## src/rtl/hazard_scheduler_if.sv

```systemverilog
// Pipeline-side bundle for hazard_scheduler: ID/EX/MEM hazard inputs and the stall/flush/forward controls.
// The slave modport is the scheduler's view; master is the pipeline's view.
interface hazard_scheduler_if;
  logic [4:0] RA1_2;
  logic [4:0] RA2_2;
  logic       use_ra1_2;
  logic       use_ra2_2;
  logic [4:0] WA_3;
  logic       RegWrite3;
  logic       MemRead3;
  logic [4:0] WA_4;
  logic       RegWrite4;
  logic       cond3;
  logic       Jump3;
  logic       hold_pc;
  logic       hold_if;
  logic       stall_flush;
  logic       stall_flush_IR3;
  logic       flush_if;
  logic [1:0] fwd_sel_a3;
  logic [1:0] fwd_sel_b3;
  logic [1:0] sched_state;

  modport master (
    output RA1_2, RA2_2, use_ra1_2, use_ra2_2, WA_3, RegWrite3, MemRead3,
           WA_4, RegWrite4, cond3, Jump3,
    input  hold_pc, hold_if, stall_flush, stall_flush_IR3, flush_if,
           fwd_sel_a3, fwd_sel_b3, sched_state
  );

  modport slave (
    input  RA1_2, RA2_2, use_ra1_2, use_ra2_2, WA_3, RegWrite3, MemRead3,
           WA_4, RegWrite4, cond3, Jump3,
    output hold_pc, hold_if, stall_flush, stall_flush_IR3, flush_if,
           fwd_sel_a3, fwd_sel_b3, sched_state
  );
endinterface

```

## src/rtl/hazard_scheduler.sv

```systemverilog
// 5-stage pipeline hazard scheduler: load-use stalls, redirect flushes, registered EX forwarding selects.
// Optional HAZ_SCHED_PERF_CNT_EN adds saturating stall_cnt/flush_cnt outputs.
module hazard_scheduler #(
  parameter int FLUSH_CYCLES      = 2,
  parameter int LOAD_STALL_CYCLES = 1,
  parameter int R0_HARDWIRED      = 1
) (
  input  logic               clk,
  input  logic               rst,
  hazard_scheduler_if.slave  hs
`ifdef HAZ_SCHED_PERF_CNT_EN
  ,
  output logic [31:0]        stall_cnt,
  output logic [31:0]        flush_cnt
`endif
);

  localparam logic [1:0] ST_RUN    = 2'b00;
  localparam logic [1:0] ST_LSTALL = 2'b01;
  localparam logic [1:0] ST_FLUSH  = 2'b10;

  localparam logic [2:0] FLUSH_RELOAD = 3'(FLUSH_CYCLES - 1);
  localparam logic [2:0] LOAD_RELOAD  = 3'(LOAD_STALL_CYCLES - 1);

  logic [1:0] state_reg, state_next;
  logic [2:0] cnt_reg, cnt_next;
  logic       do_redir, do_stall;
  logic       stall_flush_c;
  logic       lu, redir;

  function automatic logic match(input logic [4:0] a, input logic use_a,
                                 input logic [4:0] wa, input logic we);
    return use_a & we & (a == wa) & !((R0_HARDWIRED != 0) && (wa == 5'd0));
  endfunction

  assign lu    = hs.MemRead3 &
                 (match(hs.RA1_2, hs.use_ra1_2, hs.WA_3, hs.RegWrite3) |
                  match(hs.RA2_2, hs.use_ra2_2, hs.WA_3, hs.RegWrite3));
  assign redir = hs.cond3 | hs.Jump3;

  // A redirect takes priority in every state; a pending load-use stall is simply dropped.
  always_comb begin
    do_redir   = 1'b0;
    do_stall   = 1'b0;
    state_next = state_reg;
    cnt_next   = cnt_reg;
    if (!rst) begin
      if (redir) begin
        do_redir = 1'b1;
        if (FLUSH_CYCLES > 1) begin
          state_next = ST_FLUSH;
          cnt_next   = FLUSH_RELOAD;
        end else begin
          state_next = ST_RUN;
          cnt_next   = 3'd0;
        end
      end else begin
        case (state_reg)
          ST_RUN: begin
            if (lu) begin
              do_stall = 1'b1;
              if (LOAD_STALL_CYCLES > 1) begin
                state_next = ST_LSTALL;
                cnt_next   = LOAD_RELOAD;
              end
            end
          end
          ST_LSTALL, ST_FLUSH: begin
            do_stall = (state_reg == ST_LSTALL);
            do_redir = (state_reg == ST_FLUSH);
            if (cnt_reg <= 3'd1) begin
              state_next = ST_RUN;
              cnt_next   = 3'd0;
            end else begin
              cnt_next = cnt_reg - 3'd1;
            end
          end
          default: begin
            state_next = ST_RUN;
            cnt_next   = 3'd0;
          end
        endcase
      end
    end
  end

  assign stall_flush_c      = rst | do_redir | do_stall;
  assign hs.stall_flush     = stall_flush_c;
  assign hs.stall_flush_IR3 = stall_flush_c;
  assign hs.flush_if        = do_redir;
  assign hs.hold_pc         = do_stall;
  assign hs.hold_if         = do_stall;
  assign hs.sched_state     = state_reg;

  always_ff @(posedge clk) begin
    if (rst) begin
      state_reg <= ST_RUN;
      cnt_reg   <= 3'd0;
    end else begin
      state_reg <= state_next;
      cnt_reg   <= cnt_next;
    end
  end

  logic [1:0][4:0] src_addr;
  logic [1:0]      src_use;
  assign src_addr = {hs.RA2_2, hs.RA1_2};
  assign src_use  = {hs.use_ra2_2, hs.use_ra1_2};

  // Stage 3 holds the newest value, but a load there has no data yet, so it never forwards.
  for (genvar gi = 0; gi < 2; gi++) begin : g_fwd
    logic [1:0] sel_reg;
    always_ff @(posedge clk) begin
      if (rst || stall_flush_c)
        sel_reg <= 2'b00;
      else if (match(src_addr[gi], src_use[gi], hs.WA_3, hs.RegWrite3) && !hs.MemRead3)
        sel_reg <= 2'b01;
      else if (match(src_addr[gi], src_use[gi], hs.WA_4, hs.RegWrite4))
        sel_reg <= 2'b10;
      else
        sel_reg <= 2'b00;
    end
  end

  assign hs.fwd_sel_a3 = g_fwd[0].sel_reg;
  assign hs.fwd_sel_b3 = g_fwd[1].sel_reg;

`ifdef HAZ_SCHED_PERF_CNT_EN
  logic [31:0] stall_cnt_reg, flush_cnt_reg;

  always_ff @(posedge clk) begin
    if (rst) begin
      stall_cnt_reg <= 32'd0;
      flush_cnt_reg <= 32'd0;
    end else begin
      if (do_stall && stall_cnt_reg != 32'hFFFF_FFFF)
        stall_cnt_reg <= stall_cnt_reg + 32'd1;
      if (do_redir && flush_cnt_reg != 32'hFFFF_FFFF)
        flush_cnt_reg <= flush_cnt_reg + 32'd1;
    end
  end

  assign stall_cnt = stall_cnt_reg;
  assign flush_cnt = flush_cnt_reg;
`endif

endmodule

```

## src/flat_wrapper.sv

```systemverilog
// flat-port wrapper written by rule: the top's interface ports become plain ports
module hazard_scheduler_flat 
#(
  parameter int FLUSH_CYCLES      = 2,
  parameter int LOAD_STALL_CYCLES = 1,
  parameter int R0_HARDWIRED      = 1
)
  (clk, rst, hs_RA1_2, hs_RA2_2, hs_use_ra1_2, hs_use_ra2_2, hs_WA_3, hs_RegWrite3, hs_MemRead3, hs_WA_4, hs_RegWrite4, hs_cond3, hs_Jump3, hs_hold_pc, hs_hold_if, hs_stall_flush, hs_stall_flush_IR3, hs_flush_if, hs_fwd_sel_a3, hs_fwd_sel_b3, hs_sched_state);
  hazard_scheduler_if hs_i ();
  input  logic clk;
  input  logic rst;
  input wire logic [$bits(hs_i.RA1_2)-1:0] hs_RA1_2;
  input wire logic [$bits(hs_i.RA2_2)-1:0] hs_RA2_2;
  input wire logic [$bits(hs_i.use_ra1_2)-1:0] hs_use_ra1_2;
  input wire logic [$bits(hs_i.use_ra2_2)-1:0] hs_use_ra2_2;
  input wire logic [$bits(hs_i.WA_3)-1:0] hs_WA_3;
  input wire logic [$bits(hs_i.RegWrite3)-1:0] hs_RegWrite3;
  input wire logic [$bits(hs_i.MemRead3)-1:0] hs_MemRead3;
  input wire logic [$bits(hs_i.WA_4)-1:0] hs_WA_4;
  input wire logic [$bits(hs_i.RegWrite4)-1:0] hs_RegWrite4;
  input wire logic [$bits(hs_i.cond3)-1:0] hs_cond3;
  input wire logic [$bits(hs_i.Jump3)-1:0] hs_Jump3;
  output wire logic [$bits(hs_i.hold_pc)-1:0] hs_hold_pc;
  output wire logic [$bits(hs_i.hold_if)-1:0] hs_hold_if;
  output wire logic [$bits(hs_i.stall_flush)-1:0] hs_stall_flush;
  output wire logic [$bits(hs_i.stall_flush_IR3)-1:0] hs_stall_flush_IR3;
  output wire logic [$bits(hs_i.flush_if)-1:0] hs_flush_if;
  output wire logic [$bits(hs_i.fwd_sel_a3)-1:0] hs_fwd_sel_a3;
  output wire logic [$bits(hs_i.fwd_sel_b3)-1:0] hs_fwd_sel_b3;
  output wire logic [$bits(hs_i.sched_state)-1:0] hs_sched_state;
  assign hs_i.RA1_2 = hs_RA1_2;
  assign hs_i.RA2_2 = hs_RA2_2;
  assign hs_i.use_ra1_2 = hs_use_ra1_2;
  assign hs_i.use_ra2_2 = hs_use_ra2_2;
  assign hs_i.WA_3 = hs_WA_3;
  assign hs_i.RegWrite3 = hs_RegWrite3;
  assign hs_i.MemRead3 = hs_MemRead3;
  assign hs_i.WA_4 = hs_WA_4;
  assign hs_i.RegWrite4 = hs_RegWrite4;
  assign hs_i.cond3 = hs_cond3;
  assign hs_i.Jump3 = hs_Jump3;
  assign hs_hold_pc = hs_i.hold_pc;
  assign hs_hold_if = hs_i.hold_if;
  assign hs_stall_flush = hs_i.stall_flush;
  assign hs_stall_flush_IR3 = hs_i.stall_flush_IR3;
  assign hs_flush_if = hs_i.flush_if;
  assign hs_fwd_sel_a3 = hs_i.fwd_sel_a3;
  assign hs_fwd_sel_b3 = hs_i.fwd_sel_b3;
  assign hs_sched_state = hs_i.sched_state;
  hazard_scheduler #(.FLUSH_CYCLES(FLUSH_CYCLES), .LOAD_STALL_CYCLES(LOAD_STALL_CYCLES), .R0_HARDWIRED(R0_HARDWIRED)) u_core (.clk(clk), .rst(rst), .hs(hs_i));
endmodule
```

## config.mk

```make
export PLATFORM = asap7
export DESIGN_NAME = hazard_scheduler_flat
export DESIGN_NICKNAME = d
export VERILOG_FILES = /design/src/rtl/hazard_scheduler_if.sv /design/src/rtl/hazard_scheduler.sv /design/src/flat_wrapper.sv
export SDC_FILE = /design/constraint.sdc
export NUM_CORES = 1
export LEC_CHECK = 0
export BUFFER_PORTS_ARGS = -buffer_cell BUFx2_ASAP7_75t_R
export CORE_ASPECT_RATIO = 1.25
export CORE_MARGIN = 1
export CORE_UTILIZATION = 46
export CORNER = TC
export DETAILED_ROUTE_END_ITERATION = 12
export PLACE_DENSITY = 0.91
export SYNTH_ARGS = -nofsm -noshare
export SYNTH_HDL_FRONTEND = slang
export SYNTH_SLANG_ARGS = --single-unit
```

## constraint.sdc

```tcl
# times in ps, capacitances in fF
create_clock -name clk -period 320 [get_ports clk]
set_input_delay 64 -clock clk [delete_from_list [all_inputs] [get_ports clk]]
set_output_delay 64 -clock clk [all_outputs]
set_load 3 [all_outputs]
```

# Word level (Yosys, flattened, before mapping)
# Cells that the tools add are included.
[totals]
register_bits = 9
inputBits = 29
out_inout_bits = 11
elab_cells = 69
[classes]
n_addsub = 1
order_cmp = 1
n_eq_ne = 9
muxes = 17
bitwise = 18
reduce_logical = 15
[ops]
columns = ["op", "n"]
rows = [
  ["$eq 5x5->1", 4],
  ["$and 1x1->1", 13],
  ["$logic_not 5->1", 2],
  ["$mux 1", 9],
  ["$mux 2", 4],
  ["$reduce_or 2->1", 4],
  ["$pmux 3 s2", 1],
  ["$ne 2x1->1 const B", 2],
  ["$or 1x1->1", 4],
  ["$pmux 2 s2", 1],
  ["$reduce_and 2->1", 2],
  ["$le 3x1->1 const B", 1],
  ["$logic_not 1->1", 3],
  ["$mux 3", 1],
  ["$ne 3x1->1 const B", 1],
  ["$sub 3x1->3 const B", 1],
  ["$eq 2x1->1 const B", 1],
  ["$eq 2x2->1 const B", 1],
  ["$logic_and 1x1->1", 2],
  ["$logic_not 2->1", 1],
  ["$pmux 1 s2", 1],
  ["$logic_or 1x1->1", 1],
  ["$not 1->1", 1],
]

# Logic depth before layout (Yosys ltp)
# Gate-level depths: netlist (run 1).
[depth]
ltp_word = 12
depth_mapped = 6
mapped_depth_nobuf = 5

# Least setup slack after synthesis (run 1)
# No wires, ideal clock.
[synth_timing]
path_kind = "input to output"
startpoint = "input port hs_RA2_2[0]"
endpoint = "output port hs_hold_pc"
t_arrival_ps = 240.2
required_time_ps = 256.0
slack_ps = 15.8
path_stages = 6
path_buffers = 1
path_cell_list = "XNOR2x1 AND4x1 AND4x2 OR2x2 AND3x2 BUFx2"
[synth_between]
elab_chain_cells = 9
[synth_lines]
columns = ["element", "line", "text"]
rows = [
  ["start: declaration", "flat_wrapper.sv:13", "input wire logic [$bits(hs_i.RA2_2)-1:0] hs_RA2_2;"],
  ["$eq 5x5->1", "hazard_scheduler.sv:33", "return use_a & we & (a == wa) & !((R0_HARDWIRED != 0) && (wa == 5'd0));"],
  ["$and 1x1->1 (2 in a row)", "hazard_scheduler.sv:33", ""],
  ["$or 1x1->1", "hazard_scheduler.sv:37", "(match(hs.RA1_2, hs.use_ra1_2, hs.WA_3, hs.RegWrite3) |"],
  ["$and 1x1->1", "hazard_scheduler.sv:36", "assign lu = hs.MemRead3 &"],
  ["$mux 1", "hazard_scheduler.sv:60", "if (lu) begin"],
  ["$pmux 1 s2", "hazard_scheduler.sv:58", "case (state_reg)"],
  ["$mux 1", "hazard_scheduler.sv:48", "if (redir) begin"],
  ["$mux 1", "hazard_scheduler.sv:47", "if (!rst) begin"],
  ["end: declaration", "flat_wrapper.sv:23", "output wire logic [$bits(hs_i.hold_pc)-1:0] hs_hold_pc;"],
]
# No other way between the ends.

# Worst setup path in the final report (run 1)
[layout_timing]
startpoint = "input port hs_WA_3[2]"
endpoint = "output port hs_hold_if"
[layout_between]
elab_chain_cells = 9
word_cells_on_any_way = 14
classes_between = "eq/ne (2); mux (4); bitwise (6); reduce/logical (2)"
[layout_lines]
columns = ["element", "line", "text"]
rows = [
  ["start: declaration", "flat_wrapper.sv:16", "input wire logic [$bits(hs_i.WA_3)-1:0] hs_WA_3;"],
  ["$eq 5x5->1 / $logic_not 5->1 (equally long branches)", "hazard_scheduler.sv:33", ""],
  ["$and 1x1->1 / $logic_not 1->1 (equally long branches)", "hazard_scheduler.sv:33", ""],
  ["$and 1x1->1", "hazard_scheduler.sv:33", ""],
  ["$or 1x1->1 *", "hazard_scheduler.sv:37", ""],
  ["$and 1x1->1 *", "hazard_scheduler.sv:36", ""],
  ["$mux 1 *", "hazard_scheduler.sv:60", ""],
  ["$pmux 1 s2 *", "hazard_scheduler.sv:58", ""],
  ["$mux 1 *", "hazard_scheduler.sv:48", ""],
  ["$mux 1 *", "hazard_scheduler.sv:47", ""],
  ["end: declaration", "flat_wrapper.sv:24", "output wire logic [$bits(hs_i.hold_if)-1:0] hs_hold_if;"],
]
# Mark *: on every way between the ends. The rest lies on a longest branch, timed or not.

==> results of run 1 <==
## how the worst max path moves through the flow
stage / start / slack (ps) / endpoint / depth (start not counted)
finish: hs_WA_3[2] / 4 / hs_hold_if / 7
global route: hs_WA_3[2] / -0.6 / hs_hold_pc / 7
CTS: hs_WA_3[2] / -1 / hs_hold_pc / 7
detailed placement: hs_WA_3[2] / -0.7 / hs_hold_pc / 7
global placement: hs_WA_3[2] / 0.7 / hs_hold_if / 7
floorplan: hs_RA2_2[0] / 16 / hs_hold_pc / 6
## cells in the final DEF, fill, tap and decap left out, types with 2 or more instances in the layout
cell type and count:
XNOR2x2 10, OA211x2 3, INVx1 17, OA21x2 2, AND4x1 3, DFFHQNx1 8, AO21x1 3, AND4x2 2
AND3x1 6, XNOR2x1 4, OR5x1 2, AOI21x1 4, BUFx3 3, BUFx2 39, NAND2x1 4
## metrics by stage
stage	setup WS, ps	hold slack [ps]	TNS [ps]
2_1_floorplan	15.8	58.7	0
3_3_place_gp	0.741	68.8	0
3_5_place_dp	-0.724	68.3	-1.41
4_1_cts	-1.01	44.8	-1.97
5_1_grt	-0.586	43.7	-1.16
6_report	3.99	45.6	0
## repair_timing
action	in CTS	in global routing
setup buffers	0	0
endpoints found under the setup margin	2	2
cloned	0	0
resized for setup	0	2
pin swaps	0	2
## final cells by class
class                           instances  share of cell area
Inverter                               17              0.0524
Tap cell                               38              0.0780
Timing Repair Buffer                   39               0.203
Tie cell                                1             0.00308
Sequential cell                         8               0.164
Clock buffer                            3              0.0154
Multi-Input combinational cell         56               0.484
## power breakdown
| part | total [mW] | switching [mW] | internal [mW] | leakage, nW |
|---|---|---|---|---|
| Sequential | 0.0311 | 0.000839 | 0.0302 | 1.77 |
| Clock | 0.0186 | 0.00904 | 0.00955 | 0.205 |
| Combinational | 0.0280 | 0.0126 | 0.0154 | 9.36 |
| Total | 0.0776 | 0.0224 | 0.0552 | 11.3 |
## metal layers
layer | part of all wire | wire length [um]
M4 | 0.16 | 36
M2 | 0.26 | 58
M3 | 0.53 | 121
M6 | 0 | 0
M7 | 0 | 0
M5 | 0.044 | 10
## worst max-delay path: stages
cell and delay [ps]:
BUFx2 20, XNOR2x2 30, OA211x2 26, AND4x2 38, OR2x2 23, AND3x2 29
BUFx3 21
## logic make-up after synthesis
group / synth area share
compound gates: 0.186
xor+xnor: 0.241
buf+inv: 0.0943
flops: 0.229
other cells: 0.00429
simple gates: 0.246
==> run_results.csv, run 1 <==
group,metric,value,unit
worst_setup_path,start_kind,"input pin",
placed_design,dpl-instance-area,14.0,um^2
global_routing,groute.usage.overall,0.0680,
synthesis,dominant_cell_by_count_in_the_synthesized_netlist,"INVx1",
floorplanning,design.core.area,21.3,um^2
sta,final_hold_viol_count,0,
worst_setup_path,worst_r2r_startpoint,"u_core.hs.sched_state[1]$_SDFFE_PP0P_",
clock_network,cts_buffers,3,
route,route.detailed.vias_per_inst,5.31,
global_routing,groute.layer.m3.usage,0.159,
worst_setup_path,reg2reg_slack,130,ps
clock_network,clk_root_buffer_cell,"BUFx2",
sta,finalCritPeriodShare,0.988,
floorplanning,fp.dieArea,45.1,um^2
pwr,vdd_ir_drop_max,1800,uV
sta,setup_viol,0,
layout,final_layout_size_suffix_gt1_frac,0.524,
floorplanning,num_rows,19,
run,max_cap_viol_count,0,
clock_network,cts.clk_slew.worst_paths,14,ps
clock_network,worst_skew_pair.late_latency,37,ps
floorplanning,initial_core_util,0.478,
synthesis,synthDominantAreaCellType,"DFFHQNx1",
synthesis,postSynthCellCount,85,
status,run_status,"finished clean",
sta,tightestPinTransition,51.4,ps
worst_setup_path,critPathCaptureType,"output port",
pwr,finalPower,0.0776,mW
worst_setup_path,path_class,"input pin to output port",
worst_hold_path,hold_end,"u_core.cnt_reg[0]$_SDFFE_PP0P_",
route,route.vias.total,860,
global_routing,gr-total-overflow,0,
worst_setup_path,reg2reg_depth,4,
synthesis,synth.top_cell.area_share,0.229,
clock_network,cts_hold_buf,0,
placed_design,placed_cells,159,
route,route.antenna.remaining_nets,0,
layout,fin_cells,162,
clock_network,ctsHtreeMaxLevel,1,
floorplanning,die_height,7.27,um
placed_design,port-buffer-count,38,
global_routing,wire_length_of_the_first_global_routing_pass,376,um
synthesis,postSynthRegisterBits,8,
layout,fillers,141,
floorplanning,dieWidth,6.21,um
worst_hold_path,holdCritStartpoint,"rst",
global_routing,pin_count_of_the_biggest_net_entering_global_routing,7,
route,initialDrtViolationCount,25,
layout,num-nets-final,155,
route,detail_route.wl_per_cell,1.40,um
layout,layout_area_overhead,39.1,%
layout,largest_register_ff_count,3,
worst_setup_path,cp_data_arrival_time,252,ps
route,number_of_detailed_routing_iterations_run_before_antenna_repair,2,
worst_hold_path,min_path_cells,2,
worst_setup_path,largest_driver_fanout_on_the_critical_path,4,
synthesis,yosys.cell_types.count,28,
synthesis,synth_nets,114,
pwr,static-leakage-power,11.3,nW
floorplanning,pin_count,40,
placed_design,detailedPlacementHpwl,214,um
route,wirelength,227,um
synthesis,synth-seq-area-share,0.229,
global_routing,gr-max-usage-layer,"M3",
sta,skew,1.92,ps
pwr,total_power_density_per_cell_area,5470,nW/um^2
synthesis,synthArstFlopShare,0,
synthesis,post_synth_main_area_contributors,"DFFHQNx1 23%, XNOR2x2 16%, INVx1 7.3%",
route,route.detailed.drc,0,
layout,postLayoutCoreUtil,0.666,
placed_design,globalplace.congestion,0.546,
worst_setup_path,critical_path.reg2reg.endpoint,"u_core.cnt_reg[2]$_SDFFE_PP0P_",
global_routing,use_m2,0.0913,
clock_network,tritoncts,"built",
global_routing,grt.m4_usage,0.0517,
synthesis,most_instantiated_cells_after_synthesis,"17 x INVx1, 10 x XNOR2x2, 8 x DFFHQNx1",
synthesis,synthesis.area_per_instance,0.120,um^2
sta,rsz0062_at_grt,"true",
sta,timing.max_slew.rel_slack,0.839,
clock_network,clock_path_buffers,2,
sta,fin_crit,316,ps
worst_hold_path,hold_class,"input pin to flop",
layout,area.sequential,2.33,um^2
worst_setup_path,critical_path_data_required_time,256,ps
clock_network,tritoncts_num_sinks,8,
global_routing,first_global_vias,940,
layout,finished_cell_area,14.2,um^2
layout,antennaDiodeCount,0,
sta,drv_slew,0,
synthesis,postSynth.topFlopCell,"DFFHQNx1",
synthesis,netlist_area,10.2,um^2
sta,fmaxAchievable,3.16,GHz
layout,multi_input_combinational_cell_area,6.87,um^2
synthesis,ys_warn_count,1,
(Power assumes the default switching activity.)
==> inputs of run 2 (changes only) <==
--- a/config.mk
+++ b/config.mk
@@ -5,10 +5,11 @@
 export SDC_FILE = /design/constraint.sdc
 export NUM_CORES = 1
 export LEC_CHECK = 0
+export ABC_AREA = 1
 export BUFFER_PORTS_ARGS = -buffer_cell BUFx2_ASAP7_75t_R
 export CORE_ASPECT_RATIO = 1.25
 export CORE_MARGIN = 1
-export CORE_UTILIZATION = 46
+export CORE_UTILIZATION = 50
 export CORNER = TC
 export DETAILED_ROUTE_END_ITERATION = 12
 export PLACE_DENSITY = 0.91
==> run_results.csv, run 2 <==
group,metric,value,unit
run,max_cap_viol_count,0,
synthesis,synth_nets,159,
floorplanning,design.core.area,26.6,um^2
sta,finalCritPeriodShare,0.954,
synthesis,synth-seq-area-share,0.167,
sta,fin_crit,305,ps
worst_setup_path,critPathCaptureType,"output port",
synthesis,most_instantiated_cells_after_synthesis,"27 x NAND2x1, 22 x INVx1, 19 x NOR2x1",
worst_setup_path,critical_path_buf_inv_count,3,
global_routing,wire_length_of_the_first_global_routing_pass,456,um
floorplanning,fp.dieArea,53.3,um^2
route,detail_route.wl_per_cell,1.22,um
route,route.vias.total,1042,
status,run_status,"finished clean",
worst_setup_path,critical_path.most_common_cell,"NOR2x1",
worst_setup_path,start_kind,"input pin",
placed_design,port-buffer-count,38,
clock_network,postCtsSetupBuffers,0,
layout,mostFrequentLayoutCell,"BUFx2",
pwr,total_power_density_per_cell_area,4850,nW/um^2
worst_setup_path,max_stage_delay,28,ps
synthesis,dominant_cell_by_count_in_the_synthesized_netlist,"NAND2x1",
route,initialDrtViolationCount,6,
clock_network,clock_path_buffers,2,
route,wirelength,257,um
route,route.detailed.vias_per_inst,4.96,
worst_setup_path,cpLargestDelayFamily,"simple AND/OR/NAND/NOR gates",
sta,drv_slew,0,
layout,layout_area_overhead,28.7,%
clock_network,worst_skew_pair.late_latency,37,ps
sta,setup_total_negative_slack,0,ps
worst_setup_path,crit_path_cell_trace,"BUFx2 -> INVx2 -> NOR2x1 -> NOR2x1 -> NAND2x1 -> NOR2x1 -> NAND2x2 -> AOI21x1 -> OR2x2 -> BUFx2",
layout,antennaDiodeCount,0,
worst_setup_path,largest_driver_fanout_on_the_critical_path,4,
synthesis,synthArstFlopShare,0,
clock_network,ctsHtreeMaxLevel,1,
clock_network,clk_root_buffer_cell,"BUFx2",
pwr,static-leakage-power,13.3,nW
synthesis,synth.top_cell.area_share,0.169,
clock_network,cts_hold_buf,0,
layout,fillers,149,
layout,postLayoutCoreUtil,0.677,
route,route.antenna.remaining_nets,0,
sta,rsz0062_at_grt,"false",
sta,hold_slack,53.3,ps
worst_setup_path,cp_data_arrival_time,241,ps
clock_network,cts_buffers,3,
global_routing,groute.usage.overall,0.0686,
synthesis,ys_warn_count,1,
route,route.detailed.drc,0,
route,wl_m2,73,um
synthesis,postSynthRegisterBits,8,
floorplanning,dieWidth,6.73,um
floorplanning,num_rows,21,
synthesis,yosys.cell_types.count,24,
floorplanning,die_height,7.92,um
placed_design,globalplace.congestion,0.490,
layout,num-nets-final,199,
sta,fmaxAchievable,3.28,GHz
layout,most-common-layout-cells,"41 x BUFx2, 27 x NAND2x1, 22 x INVx1",
floorplanning,initial_core_util,0.525,
synthesis,netlist_area,14.0,um^2
sta,tightestPinTransition,39.3,ps
synthesis,postSynth.topFlopCell,"DFFHQNx1",
sta,setup_viol,0,
worst_setup_path,path_class,"input pin to output port",
synthesis,post_synth_main_area_contributors,"NAND2x1 17%, DFFHQNx1 17%, NOR2x1 12%",
synthesis,synthDominantAreaCellType,"NAND2x1",
clock_network,tritoncts_num_sinks,8,
global_routing,pin_count_of_the_biggest_net_entering_global_routing,9,
pwr,finalPower,0.0873,mW
pwr,vdd_ir_drop_max,3020,uV
global_routing,gr-total-overflow,0,
route,number_of_detailed_routing_iterations_run_before_antenna_repair,2,
worst_setup_path,critical_path_data_required_time,256,ps
layout,largest_register_ff_count,3,
route,detailroute.wirelength.m3,134,um
route,detailroute.wirelength.m4,30,um
sta,skew,1.36,ps
floorplanning,pin_count,40,
clock_network,cts.clk_slew.worst_paths,15,ps
clock_network,tritoncts,"built",
layout,final_layout_size_suffix_gt1_frac,0.375,
global_routing,first_global_vias,1141,
synthesis,postSynthCellCount,130,
sta,final_hold_viol_count,0,
worst_setup_path,crit_path_top_delay_cell,"OR2x2",
sta,timing.max_slew.rel_slack,0.877,
worst_hold_path,hold_class,"input pin to flop",
placed_design,detailedPlacementHpwl,251,um
clock_network,ctsResizeCount,0,
synthesis,synthesis.area_per_instance,0.108,um^2
## run 2: cell types whose count changed after synthesis, sizes merged, moves of 3 or more
cell   before  now
NAND2       4   30
NOR2        1   22
INV        17   26
XNOR2      14    7
AND4        5    0
NOR3        1    5
AND3        7    4
OA211       3    0
OAI21       1    4
## run 2: power by group
| group | internal, mW | leakage [nW] | switching [mW] |
|---|---|---|---|
| clock | 0.00957 | 0.205 | 0.00952 |
| sequential | 0.0303 | 1.77 | 0.000637 |
| combinational | 0.0159 | 11.3 | 0.0214 |
| total | 0.0558 | 13.3 | 0.0316 |
## run 2: logic make-up (layout without fill, tap and decap cells)
| logic type | after synthesis | in the layout | share of synthesized area |
|---|---|---|---|
| buffers and inverters | 31 | 69 | 0.111 |
| AO/OA/AOI/OAI | 13 | 13 | 0.114 |
| other | 1 | 1 | 0.00313 |
| AND/OR/NAND/NOR | 68 | 68 | 0.495 |
| XOR/XNOR | 9 | 9 | 0.110 |
| flip-flops | 8 | 8 | 0.167 |
## run 2: cell type report
cell class	instances	area (um^2)	share of cell area
tie cells	1	0.0437	0.00243
flip-flops and latches	8	2.33	0.129
multi-input cells	90	10.1	0.558
well taps	42	1.22	0.0680
repair buffers	40	2.95	0.163
inverters	26	1.20	0.0663
clock buffers	3	0.219	0.0121
## run 2: per-stage QoR
stage	instances	setup slack, ps	instance area (um^2)
6_report	210	14.7	18.0
4_1_cts	210	13.5	18.0
3_5_place_dp	207	14.0	17.8
5_1_grt	210	5.89	18.0
3_3_place_gp	207	17.1	17.8
2_1_floorplan	130	20.8	14.0
## run 2: metal layers
layer  track usage  up-vias  share of wire
M5          0.0349        0          0.070
M4          0.0329       19           0.12
M1               -      452              -
M6               0        0              0
M3           0.152       56           0.52
M2           0.114      515           0.28
M7               0        -              0
## run 2: worst paths after layout
check / from / end / slack, ps / cells after the start
worst max-delay path: hs_WA_3[1] / hs_stall_flush / 15 / 10
worst min-delay path: hs_MemRead3 / u_core.hs.fwd_sel_a3[0]$_SDFF_PP0_ / 53 / 2
worst max register to register: u_core.hs.sched_state[1]$_SDFFE_PP0P_ / u_core.hs.fwd_sel_a3[1]$_SDFF_PP0_ / 135 / 5
worst min register to register: u_core.cnt_reg[2]$_SDFFE_PP0P_ / u_core.cnt_reg[2]$_SDFFE_PP0P_ / 62 / 2
## run 2: worst reg2reg max path, delay by kind of cell, from the launching register on
kind | cells | stage delay [ps]
buffers and inverters | 2 | 49
AND/OR/NAND/NOR | 2 | 48
flip-flops | 1 | 60
AO/OA/AOI/OAI | 1 | 21
==> inputs of run 3 (changes only) <==
--- a/config.mk
+++ b/config.mk
@@ -7,12 +7,14 @@
 export LEC_CHECK = 0
 export ABC_AREA = 1
 export BUFFER_PORTS_ARGS = -buffer_cell BUFx2_ASAP7_75t_R
+export CELL_PAD_IN_SITES_DETAIL_PLACEMENT = 0
+export CELL_PAD_IN_SITES_GLOBAL_PLACEMENT = 1
 export CORE_ASPECT_RATIO = 1.25
 export CORE_MARGIN = 1
-export CORE_UTILIZATION = 50
+export CORE_UTILIZATION = 35
 export CORNER = TC
 export DETAILED_ROUTE_END_ITERATION = 12
-export PLACE_DENSITY = 0.91
+export PLACE_DENSITY = 0.89
 export SYNTH_ARGS = -nofsm -noshare
 export SYNTH_HDL_FRONTEND = slang
 export SYNTH_SLANG_ARGS = --single-unit
==> run_results.csv, run 3 (same netlist as run 2, synthesis figures left out) <==
group,metric,value,unit
clock_network,ctsHtreeMaxLevel,1,
layout,largest_register_ff_count,3,
placed_design,globalplace.congestion,0.531,
clock_network,cts_buffers,3,
route,route.detailed.vias_per_inst,4.74,
worst_hold_path,hold_class,"input pin to flop",
layout,num-nets-final,199,
floorplanning,dieWidth,7.66,um
clock_network,worst_skew_pair.late_latency,37,ps
clock_network,ctsResizeCount,0,
worst_setup_path,crit_path_cell_trace,"BUFx2 -> INVx2 -> NOR2x1 -> NOR2x1 -> NAND2x1 -> NOR2x1 -> NAND2x2 -> AOI21x1 -> OR2x2 -> BUFx2",
worst_setup_path,critical_path_buf_inv_count,3,
layout,fillers,219,
sta,final_hold_viol_count,0,
worst_setup_path,critical_path_data_required_time,256,ps
floorplanning,pin_count,40,
clock_network,tritoncts,"built",
layout,most-common-layout-cells,"41 x BUFx2, 27 x NAND2x1, 22 x INVx1",
route,route.vias.total,1033,
layout,fin_cells,218,
worst_setup_path,start_kind,"input pin",
placed_design,port-buffer-count,38,
floorplanning,die_height,9.07,um
placed_design,placed_cells,215,
placed_design,placement.setup.worst_slack,14.2,ps
floorplanning,design.core.area,37.9,um^2
worst_setup_path,critPathCaptureType,"output port",
clock_network,clk_root_buffer_cell,"BUFx2",
clock_network,postCtsSetupBuffers,0,
route,initialDrtViolationCount,0,
global_routing,first_global_vias,1108,
route,route.antenna.remaining_nets,0,
clock_network,cts_hold_buf,0,
route,route.detailed.drc,0,
floorplanning,initial_core_util,0.369,
pwr,vdd_ir_drop_max,2020,uV
sta,setup_viol,0,
clock_network,cts.clk_slew.worst_paths,14,ps
floorplanning,num_rows,25,
pwr,total_power_density_per_cell_area,4770,nW/um^2
route,detail_route.wl_per_cell,1.22,um
worst_setup_path,critical_path.most_common_cell,"NOR2x1",
layout,final_layout_size_suffix_gt1_frac,0.375,
sta,skew,2.19,ps
global_routing,gr-total-overflow,0,
sta,rsz0062_at_grt,"false",
worst_setup_path,path_class,"input pin to output port",
worst_setup_path,largest_driver_fanout_on_the_critical_path,4,
sta,fin_crit,305,ps
sta,finalCritPeriodShare,0.953,
layout,mostFrequentLayoutCell,"BUFx2",
layout,antennaDiodeCount,0,
worst_setup_path,worst_setup_path_startpoint,"hs_WA_3[1]",
route,wirelength,265,um
pwr,static-leakage-power,13.3,nW
floorplanning,fp.dieArea,69.4,um^2
global_routing,wire_length_of_the_first_global_routing_pass,460,um
worst_setup_path,crit_path_top_delay_cell,"OR2x2",
sta,setup_total_negative_slack,0,ps
sta,tightestPinTransition,37.8,ps
clock_network,tritoncts_num_sinks,8,
route,number_of_detailed_routing_iterations_run_before_antenna_repair,1,
clock_network,clock_path_buffers,2,
sta,hold_slack,54.2,ps
worst_setup_path,cpLargestDelayFamily,"simple AND/OR/NAND/NOR gates",
global_routing,groute.usage.overall,0.0527,
worst_setup_path,cp_data_arrival_time,241,ps
worst_hold_path,holdCritStartpoint,"hs_MemRead3",
worst_setup_path,worst_r2r_startpoint,"u_core.hs.sched_state[1]$_SDFFE_PP0P_",
run,max_cap_viol_count,0,
layout,area.sequential,2.33,um^2
worst_setup_path,max_stage_delay,28,ps
layout,multi_input_combinational_cell_area,10.1,um^2
sta,fmaxAchievable,3.28,GHz
layout,layout_area_overhead,30.4,%
global_routing,pin_count_of_the_biggest_net_entering_global_routing,9,
sta,timing.max_slew.rel_slack,0.882,
sta,drv_slew,0,
sta,worst_slack,15.1,ps
placed_design,detailedPlacementHpwl,254,um
status,run_status,"finished clean",
run 3: cell counts in the layout (fill, tap and decap cells not counted):
No cell type changed its count.
run 3: cell type report:
type,count,share of cell area
tie,1,0.00240
inverter,26,0.0655
tap,50,0.0799
multi-input combinational,90,0.551
sequential,8,0.128
timing repair buffer,40,0.161
clock buffer,3,0.0120
run 3: final timing paths:
check,to,slack [ps],cells past startpoint
setup / recovery,hs_stall_flush_IR3,15,10
hold / removal,u_core.hs.fwd_sel_a3[0]$_SDFF_PP0_,54,2
setup reg to reg,u_core.hs.fwd_sel_b3[1]$_SDFF_PP0_,138,5
hold reg to reg,u_core.cnt_reg[2]$_SDFFE_PP0P_,62,2
run 3: report_power, final:
group	internal (mW)	total, mW	switching [mW]
registers	0.0303	0.0309	0.000605
clock network	0.00955	0.0188	0.00921
logic	0.0159	0.0373	0.0214
run 3: layer usage:
| layer | wire length (um) | up-vias | track usage |
|---|---|---|---|
| M6 | 0 | 0 | 0 |
| M4 | 38 | 13 | 0.0304 |
| M7 | 0 | - | 0 |
| M2 | 89 | 507 | 0.0962 |
| M5 | 12 | 0 | 0.0248 |
| M1 | - | 454 | - |
| M3 | 124 | 59 | 0.106 |
run 3: metrics by stage:
step	power, mW	cell area (um^2)	utilization
finish	0.0870	18.3	0.482
global route	0.0910	18.3	0.482
CTS	0.0882	18.3	0.482
detailed placement	0.0694	18.0	0.476
global placement	0.0690	18.0	0.476
floorplan	0.0569	14.0	-
